[config.mk]
export PLATFORM = ihp-sg13g2
export DESIGN_NAME = pc_fetch_unit_flat
export DESIGN_NICKNAME = d
export VERILOG_FILES = /design/src/rtl/riscv_pkg.sv /design/src/rtl/pc_fetch_if.sv /design/src/rtl/pc_redirect_buf.sv /design/src/rtl/pc_fetch_unit.sv /design/src/flat_wrapper.sv
export SDC_FILE = /design/constraint.sdc
export NUM_CORES = 1
export LEC_CHECK = 0
export ABC_AREA = 1
export BUFFER_PORTS_ARGS = -buffer_cell sg13g2_buf_2
export CAP_MARGIN = 20
export CORE_MARGIN = 18
export CORE_UTILIZATION = 41
export CTS_CLUSTER_SIZE = 8
export DETAILED_ROUTE_END_ITERATION = 16
export MAX_ROUTING_LAYER = Metal4
export PLACE_DENSITY = 0.68
export SETUP_SLACK_MARGIN = 0.15
export SLEW_MARGIN = 20
export SYNTH_ARGS = -nofsm -noshare
export SYNTH_HDL_FRONTEND = slang
export SYNTH_SLANG_ARGS = --single-unit
[constraint.sdc]
create_clock -name clk -period 1.9 [get_ports clk]
set_input_delay 0.19 -clock clk [delete_from_list [all_inputs] [get_ports clk]]
set_output_delay 0.19 -clock clk [all_outputs]
set_load 0.02 [all_outputs]
[src/rtl/riscv_pkg.sv]
// Shared RISC-V core definitions: datapath width, alignment mask, fetch FSM states.
// Latency: n/a (types and constants only).
// Backpressure: n/a.
package riscv_pkg;

    localparam int XLEN = 32;

    localparam logic [XLEN-1:0] INSTR_ALIGN_MASK     = 32'h0000_0003;
    localparam logic [XLEN-1:0] DEFAULT_RESET_VECTOR = 32'h0000_0000;

    typedef enum logic [1:0] {
        S_BOOT,
        S_FETCH,
        S_FAULT
    } pc_state_t;

    // Instructions are 4-byte aligned; any low address bit set is a fault.
    function automatic logic is_misaligned(input logic [XLEN-1:0] addr);
        return (addr & INSTR_ALIGN_MASK) != '0;
    endfunction

endpackage

[src/rtl/pc_fetch_if.sv]
// Instruction-fetch request channel between the PC unit and instruction memory.
// Latency: n/a (wires only).
// Backpressure: memory holds off a request by keeping imem_req_ready low.
// Signals: imem_req_valid / imem_req_addr from the requester, imem_req_ready back.
interface pc_fetch_if;
    import riscv_pkg::*;

    logic            imem_req_valid;
    logic            imem_req_ready;
    logic [XLEN-1:0] imem_req_addr;

    modport master (
        output imem_req_valid,
        output imem_req_addr,
        input  imem_req_ready
    );

    modport slave (
        input  imem_req_valid,
        input  imem_req_addr,
        output imem_req_ready
    );

endinterface

[src/rtl/pc_redirect_buf.sv]
// One-entry buffer for a branch/jump target that arrived while no fetch could complete.
// Latency: captured target visible one cycle after capture.
// Backpressure: none; a newer capture overwrites the held target.
// Ports: capture/clear strobes, tgt_in in; pend flag and held tgt out.
module pc_redirect_buf
    import riscv_pkg::*;
(
    input  logic            clk,
    input  logic            rst,
    input  logic            capture,
    input  logic            clear,
    input  logic [XLEN-1:0] tgt_in,
    output logic            pend,
    output logic [XLEN-1:0] tgt
);

    // Clear wins over capture: a fault or a consuming handshake empties the entry.
    always_ff @(posedge clk) begin
        if (rst) begin
            pend <= 1'b0;
            tgt  <= '0;
        end else if (clear) begin
            pend <= 1'b0;
        end else if (capture) begin
            pend <= 1'b1;
            tgt  <= tgt_in;
        end
    end

endmodule

[src/rtl/pc_fetch_unit.sv]
// PC register and instruction-fetch request controller with redirect buffering and misalign halt.
// Latency: new PC visible the edge after a handshake; one fetch per cycle with ready held high.
// Backpressure: an issued request holds valid and addr until accepted, ignoring stall.
// Ports: clk/rst, pc_next_in from pc_adder, redirect_*, stall, imem (master), pc_out, fault and count outputs.
module pc_fetch_unit
    import riscv_pkg::*;
#(
    parameter logic [XLEN-1:0] RESET_VECTOR     = DEFAULT_RESET_VECTOR,
    // Counter value after reset; nonzero only to exercise wrap-around quickly.
    parameter logic [XLEN-1:0] FETCH_COUNT_INIT = '0
) (
    input  logic             clk,
    input  logic             rst,
    input  logic [XLEN-1:0]  pc_next_in,
    input  logic             redirect_valid,
    input  logic [XLEN-1:0]  redirect_target,
    input  logic             stall,
    pc_fetch_if.master       imem,
    output logic [XLEN-1:0]  pc_out,
    output logic             misalign_fault,
    output logic [XLEN-1:0]  fault_pc,
    output logic [XLEN-1:0]  fetch_count
);

    pc_state_t       state_q;
    logic            boot_q;
    logic [XLEN-1:0] pc_q;
    logic            req_hold_q;

    logic            in_fetch;
    logic            req_valid;
    logic            handshake;
    logic            redir_live;
    logic            redir_bad;
    logic            redir_ok;
    logic            buf_pend;
    logic [XLEN-1:0] buf_tgt;

    assign in_fetch   = (state_q == S_FETCH);
    assign req_valid  = in_fetch && (!stall || req_hold_q);
    assign handshake  = req_valid && imem.imem_req_ready;

    // Redirects are only acted on while fetching; boot and fault ignore them.
    assign redir_live = redirect_valid && in_fetch;
    assign redir_bad  = redir_live && is_misaligned(redirect_target);
    assign redir_ok   = redir_live && !redir_bad;

    assign imem.imem_req_valid = req_valid;
    assign imem.imem_req_addr  = pc_q;
    assign pc_out              = pc_q;

    pc_redirect_buf u_redirect_buf (
        .clk     (clk),
        .rst     (rst),
        .capture (redir_ok && !handshake),
        .clear   (redir_bad || handshake),
        .tgt_in  (redirect_target),
        .pend    (buf_pend),
        .tgt     (buf_tgt)
    );

    always_ff @(posedge clk) begin
        if (rst) begin
            state_q        <= S_BOOT;
            boot_q         <= 1'b0;
            pc_q           <= RESET_VECTOR;
            req_hold_q     <= 1'b0;
            misalign_fault <= 1'b0;
            fault_pc       <= '0;
            fetch_count    <= FETCH_COUNT_INIT;
        end else begin
            if (handshake) begin
                fetch_count <= fetch_count + 1'b1;
            end

            case (state_q)
                // Two edges in boot after reset release: the first arms boot_q.
                S_BOOT: begin
                    if (boot_q) begin
                        state_q <= S_FETCH;
                    end else begin
                        boot_q <= 1'b1;
                    end
                end
                S_FETCH: begin
                    if (redir_bad) begin
                        // Abandon any outstanding request; PC stays put.
                        state_q        <= S_FAULT;
                        misalign_fault <= 1'b1;
                        fault_pc       <= redirect_target;
                        req_hold_q     <= 1'b0;
                    end else if (handshake) begin
                        req_hold_q <= 1'b0;
                        if (redirect_valid) begin
                            pc_q <= redirect_target;
                        end else if (buf_pend) begin
                            pc_q <= buf_tgt;
                        end else begin
                            pc_q <= pc_next_in;
                        end
                    end else if (req_valid) begin
                        req_hold_q <= 1'b1;
                    end
                end
                S_FAULT: begin
                    req_hold_q <= 1'b0;
                end
                default: begin
                    state_q <= S_BOOT;
                end
            endcase
        end
    end

endmodule
[src/flat_wrapper.sv]
// flat-port wrapper written by rule: the top's interface ports become plain ports
module pc_fetch_unit_flat import riscv_pkg::*;
#(
    parameter logic [XLEN-1:0] RESET_VECTOR     = DEFAULT_RESET_VECTOR,
                                                                               
    parameter logic [XLEN-1:0] FETCH_COUNT_INIT = '0
)
  (clk, rst, pc_next_in, redirect_valid, redirect_target, stall, pc_out, misalign_fault, fault_pc, fetch_count, imem_imem_req_valid, imem_imem_req_addr, imem_imem_req_ready);
  pc_fetch_if imem_i ();
  input  logic clk;
  input  logic rst;
  input  logic [XLEN-1:0] pc_next_in;
  input  logic redirect_valid;
  input  logic [XLEN-1:0] redirect_target;
  input  logic stall;
  output logic [XLEN-1:0] pc_out;
  output logic misalign_fault;
  output logic [XLEN-1:0] fault_pc;
  output logic [XLEN-1:0] fetch_count;
  output wire logic [$bits(imem_i.imem_req_valid)-1:0] imem_imem_req_valid;
  output wire logic [$bits(imem_i.imem_req_addr)-1:0] imem_imem_req_addr;
  input wire logic [$bits(imem_i.imem_req_ready)-1:0] imem_imem_req_ready;
  assign imem_imem_req_valid = imem_i.imem_req_valid;
  assign imem_imem_req_addr = imem_i.imem_req_addr;
  assign imem_i.imem_req_ready = imem_imem_req_ready;
  pc_fetch_unit #(.RESET_VECTOR(RESET_VECTOR), .FETCH_COUNT_INIT(FETCH_COUNT_INIT)) u_core (.clk(clk), .rst(rst), .pc_next_in(pc_next_in), .redirect_valid(redirect_valid), .redirect_target(redirect_target), .stall(stall), .imem(imem_i), .pc_out(pc_out), .misalign_fault(misalign_fault), .fault_pc(fault_pc), .fetch_count(fetch_count));
endmodule
==> results.md, run 1 <==
* Final WL at ~26,000 um
* Die extent in y at 205 um
* Switching power at 1.35 mW
* Initial antenna violation count at 0
* Min-delay worst type: primary input to register
* Max-fanout violation count at 1
* Max Clock Freq at 549 MHz
* Max-slew violation count at 0
* Well Taps at 0
* Net Sw Frac at 16.8%
* Number of buffers added on ports at 198
* Status: complete, but fails checks
* Peak supply drop at 0.00390 V
* Final setup fails at 0
* RSZ-0062 raised after global routing: yes
* Max layer used: Metal4
* Antenna viol nets, final at 0
* Total grt overflow at 0
* Setup crit start: u_core.state_q[0]
* Synth Warn # at 1
* Synthesized flop and latch total at 134
* Worst-margin pin slew at 0.253 ns
* Drt wl/cell at 23.2 um
* Total number of vias at 5,800
* Min-delay src: rst
* Syn Area/Cell at approximately 16 sq um
* Clock Skews at 0.00550 ns
* H-tree levels at 5
* Drt drc at 0
* Failing checks: fanout limit
* Leak pwr at approximately 840 nW
* Root Buffer: buf_8
* Synthesized cell area at roughly 0.012 sq mm
* Latest clock arrival within the worst-skew pair at 0.37 ns
* Largest net degree at the start of global routing at 17
* Final GP Congestion at 0.647
* Final core occ at 57.5%
* Vias/cell at between 5 and 6
* Detailed Route Iter0 Violations at 218
* Critical Path Start Type: register
* Post-Synthesis Cells at approximately 740
* Die X at 205 um
* Vias in the first global route at 6,048
* Ports at 199
* Metal3 wire len at about 12,000 um
* First-pass GRT wire length at 39,900 um
* HPWL after DPL at 20,800 um
* Clock Path Buffers at 3
* Hold Worst Slack at 0.0277 ns
* Pint at 6.65 mW
* N_diodes at 0
* Slew HR at roughly nine tenths
* Row Count at 44
* Crit path DAT at just over 2 ns
* Final Hold Viols at 0
* Clk slew on worst S/H paths at around 0.030 ns
* Nets@finish at roughly 1,200
* Metal4 WL at roughly 370 um
* Min Tclk post-route at about 1.8 ns
* Area grow syn2layout at 38.0%
* PwrDens at 497 mW/mm^2
* Drt pass-1 iters at 4
* Initial Util at 41.7%
* Period Utilization, post-route at 95.9%
* Clk pwr share at ~44%
* Core area at 0.0279 sq mm
* Clk sinks at 134
* Post-synthesis sequential area ratio at 56.4%
* Critical path data required time at 2.14 ns
* Reg power frac at 50.1%
* Critical path type: register to register
* Worst Path Max Fanout at 3
* Ratio of cells with drive above 1 in the final layout at 24.2%
* Gr usage total at 11.5%
* Maxcap violations at 0
* Comb pwr share at 6.0%
* Wl on Metal2 at 14,200 um
* CTS Buf Count at 49
* Worst reg2reg startpoint: u_core.state_q[0]
* Critical path endpoint category: register
* Die area at 0.0418 sq mm
* CTS tree: built
* Hold Buf Count CTS at 0
* Setup TNS at 0 ns
* Yosys cell types at 26
-- cells in the mapped netlist --
library cell    n  area share, %
a21o_1          1           0.11
a21oi_1       116            9.0
a22oi_1         1          0.093
and2_1          3           0.23
and3_1          1           0.11
buf_1          78            4.9
buf_4           1           0.12
dfrbpq_1      134             56
inv_1          77            3.6
inv_4           1          0.094
mux2_1         16            2.5
nand2_1        39            2.4
nand2_2         1          0.094
nand2b_1       17            1.3
nand2b_2        1           0.12
nand3_1         8           0.62
nand4_1         6           0.56
nor2_1         57            3.6
nor2_2          2           0.19
nor2b_1         7           0.55
nor2b_2         1           0.11
nor3_1         32            2.5
nor3_2          4           0.56
nor4_1          4           0.37
o21ai_1       126            9.8
tiehi           1          0.062
-- kinds of logic after synthesis --
kind of cell / after synthesis / synth area share [%]
AND/OR/NAND/NOR: 183 / 13.3
AO/OA/AOI/OAI: 244 / 19.1
other: 1 / 0.0623
flip-flops: 134 / 56.4
buffers and inverters: 157 / 8.68
multiplexers: 16 / 2.49
-- stage by stage --
stage	total power, mW	instance area, sq um	cells	setup slack (ns)
final	7.99	16100	1131	0.0774
after global routing	8.25	16100	1131	-0.0815
after CTS	8.05	15900	1119	0.144
after detailed placement	4.51	14400	1061	0.0484
after global placement	4.50	14400	1061	0.0943
after floorplan	4.31	12600	868	0.107
-- state kept, by name, indices dropped and copies added (netlist names) --
| name | flops |
|---|---|
| u_core.fault_pc | 32 |
| u_core.fetch_count | 32 |
| u_core.imem.imem_req_addr | 32 |
| u_core.u_redirect_buf.tgt | 32 |
| u_core.state_q | 2 |
| u_core.boot_q | 1 |
| u_core.misalign_fault | 1 |
| u_core.req_hold_q | 1 |
| u_core.u_redirect_buf.pend | 1 |
-- final cells by class --
type,instances,area [sq um]
Timing Repair Buffer,287,2460
Multi-Input combinational cell,443,4100
Inverter,78,432
Tie cell,134,973
Clock buffer,49,1500
Clock inverter,6,32.7
Sequential cell,134,6570
Fill cell,1538,11900
-- metal layers --
| layer | up-vias | GRT usage [%] |
|---|---|---|
| Metal2 | 2528 | 20.7 |
| Metal1 | 3191 | - |
| Metal4 | 0 | 0.0961 |
| Metal5 | - | - |
| Metal3 | 81 | 13.2 |
-- placed cells by master (no fill, tap or decap), types with 5 or more instances in the layout --
cell type  instances
buf_2            203
tiehi            134
dfrbpq_1         133
o21ai_1          126
a21oi_1          116
buf_1             83
inv_1             82
nor2_1            53
nand2_1           37
buf_8             33
nor3_1            32
nand2b_1          17
mux2_1            16
buf_16            16
nand3_1            8
nor2_2             6
nand4_1            6
nor2b_1            5
-- power groups by stage --
stage	clock network, mW	registers, mW	logic [mW]
6_report	3.51	4.00	0.477
5_1_grt	3.71	4.01	0.534
4_1_cts	3.57	4.00	0.476
3_5_place_dp	0	4.03	0.474
3_3_place_gp	0	4.03	0.467
2_1_floorplan	0	4.06	0.251
-- final timing paths --
kind / end / slack [ns] / depth (start not counted)
worst max-delay path: u_core.fetch_count[21] / 0.08 / 17
worst min-delay path: u_core.fetch_count[22] / 0.03 / 2
worst max register to register: u_core.fetch_count[21] / 0.08 / 17
worst min register to register: u_core.fault_pc[31] / 0.28 / 2
-- worst max-delay path: stages (launching register included) --
cell	delay, ns
dfrbpq_2	0.20
inv_4	0.03
nor2_2	0.05
nand3_1	0.14
buf_1	0.11
nor2_2	0.07
nand2_2	0.06
nor2b_1	0.08
and2_1	0.10
nand3_1	0.09
nor2b_2	0.10
nand2_2	0.06
nor2b_2	0.07
nand4_1	0.11
buf_2	0.12
nor4_2	0.14
nor2_1	0.07
nor3_1	0.10
-- repair_timing --
action	in CTS	in global routing
pin swaps	0	8
gates resized for setup	1	10
setup buffers	3	12
setup endpoints to repair	4	27
Power figures use the tool's default switching activity.
==> run 2, diff against run 1 <==
PLACE_DENSITY = unset   (was 0.68)
PLACE_DENSITY_LB_ADDON = 0.3   (was unset)
==> run 2 against run 1 <==
Against the previous run:
- the flow still finishes with violations (fanout limit)
- critical path type unchanged
- routed wire length fell by 1.0%
- largest cell class unchanged
- flip-flop and latch count stayed put
- maximum frequency up 0.48%
- clock power barely moved
- largest power group unchanged
- global-route usage about the same
- count of clock-buffer cells in the layout is the same
- critical path depth is 3 lower
- critical endpoint is now u_core.fetch_count[28]
- worst hold slack got worse by 0.0044 ns
==> results.md, run 2 (synthesis results as in run 1) <==
* Initial antenna violation count at 0
* Ratio of cells with drive above 1 in the final layout at 23.9%
* Pint at 6.65 mW
* Min Tclk post-route at 1.81 ns
* Total number of vias at around 5,700
* Reg power frac at 50.1%
* Clk sinks at 134
* Max-fanout violation count at 1
* Final GP Congestion at approximately 0.65
* Final Hold Viols at 0
* Metal3 wire len at 12,000 um
* Critical Path Start Type: register
* Latest clock arrival within the worst-skew pair at roughly 0.37 ns
* Slew HR at 88.8%
* Row Count at between 40 and 50
* Clk pwr share at between 40% and 50%
* Period Utilization, post-route at 95.5%
* Vias/cell at 5.09
* CTS tree: built
* Maxcap violations at 0
* First-pass GRT wire length at 39,600 um
* Drt wl/cell at 23.1 um
* Max Clock Freq at 551 MHz
* Die area at 0.0418 sq mm
* RSZ-0062 raised after global routing: yes
* Layout fillers at 1,564
* Fin area at 0.0160 sq mm
* Clock Path Buffers at 3
* Crit path DAT at between 2 and 2.5 ns
* Clock Skews at 0.00475 ns
* Detailed Route Iter0 Violations at 154
* Number of buffers added on ports at 198
* Final core occ at 57.4%
* Clk slew on worst S/H paths at 0.02 ns
* Ports at 199
* Critical path endpoint category: register
* Worst Path Max Fanout at 4
* Drt pass-1 iters at 4
* Failing checks: fanout limit
* Nets@finish at 1,192
* Die extent in y at 205 um
* HPWL after DPL at 20,500 um
* Net Sw Frac at between 10% and 20%
* H-tree levels at 5
* Vias in the first global route at 5,985
* Max-slew violation count at 0
* Root Buffer: buf_8
* Initial Util at between 40% and 50%
* Most frequent cells in the layout: buf_2, tiehi, dfrbpq_1, o21ai_1, a21oi_1
* Gr usage total at 11.5%
* Wl on Metal2 at around 14,000 um
* Worst-margin pin slew at 0.280 ns
* CTS Buf Count at 49
* PwrDens at 499 mW/mm^2
* Final WL at 26,000 um
* Drt drc at 0
* Leak pwr at 837 nW
* Most common cell after layout, fill and taps aside: buf_2
* N_diodes at 0
* Largest net degree at the start of global routing at 17
* Antenna viol nets, final at 0
* Status: complete, but fails checks
* Well Taps at 0
* Metal4 WL at around 360 um
* Critical path type: register to register
* Switching power at 1.35 mW
* Core area at 0.0279 sq mm
* Layout Cells excl Fill at around 1,100
* Final setup fails at 0
* Min-delay worst type: primary input to register
* Peak supply drop at 0.00817 V
* Area grow syn2layout at 37.8%
* Placed Area at 0.0144 sq mm
* Placed insts at roughly 1,100
* Die X at between 200 and 250 um
* Critical path data required time at 2.14 ns
* Comb pwr share at ~5.9%
* Total grt overflow at 0
run 2: metrics by stage:
stage	power, mW	setup TNS [ns]	hold slack [ns]	worst slack, ns
after floorplan	4.31	0	0.258	0.107
after global placement	4.50	0	0.271	0.0522
after detailed placement	4.51	-0.0101	0.275	-0.0101
after CTS	8.06	0	0.00238	0.119
after global routing	8.26	-0.170	0.00127	-0.0737
final	8.00	0	0.0233	0.0862
run 2: final cells by class:
class                      count  area [sq um]  area share, %
sequential                   134          6570           40.9
multi-input combinational    443          4100           25.5
timing repair buffer         283          2440           15.2
clock buffer                  49          1500           9.37
tie                          134           973           6.06
inverter                      78           430           2.68
clock inverter                 6          32.7          0.204
run 2: routing by layer:
metal | GRT usage, % | part of all wire, % | up-vias
Metal1 | - | - | 3181
Metal2 | 20.0 | 52 | 2493
Metal3 | 13.7 | 46 | 58
Metal4 | 0.139 | 1.4 | 0
Metal5 | - | 0 | -
run 2: timing repair:
action / CTS / global route
hold buffers: 0 / 1
pin swaps: 0 / 1
endpoints found under the hold margin: 0 / 1
setup buffers: 4 / 5
setup endpoints to repair: 5 / 9
resized for setup: 1 / 6
run 2: critical path, cell delays in order, from the launching register on:
cell and delay, ns:
dfrbpq_1 0.22, nand2_2 0.07, inv_1 0.04, nand2b_1 0.08
nor3_2 0.12, nand4_1 0.16, nor3_2 0.11, nand4_1 0.18
nor3_2 0.12, nand3_1 0.17, buf_1 0.12, nor2_2 0.07
and2_1 0.11, nor2_2 0.04, nor3_2 0.06
run 2: power by group through the flow:
stage	Clock, mW	Sequential [mW]	Combinational, mW
global route	3.72	4.01	0.533
floorplan	0	4.06	0.251
global placement	0	4.03	0.466
detailed placement	0	4.03	0.471
finish	3.52	4.00	0.475
CTS	3.58	4.01	0.474
run 2: final timing paths:
kind / depth (start not counted) / end / slack, ns / startpoint
worst max-delay path: 14 / u_core.fetch_count[28] / 0.09 / u_core.fetch_count[0]
worst min-delay path: 3 / u_core.fault_pc[18] / 0.02 / redirect_target[18]
worst max register to register: 14 / u_core.fetch_count[28] / 0.09 / u_core.fetch_count[0]
worst min register to register: 2 / u_core.u_redirect_buf.tgt[1] / 0.28 / u_core.u_redirect_buf.tgt[1]
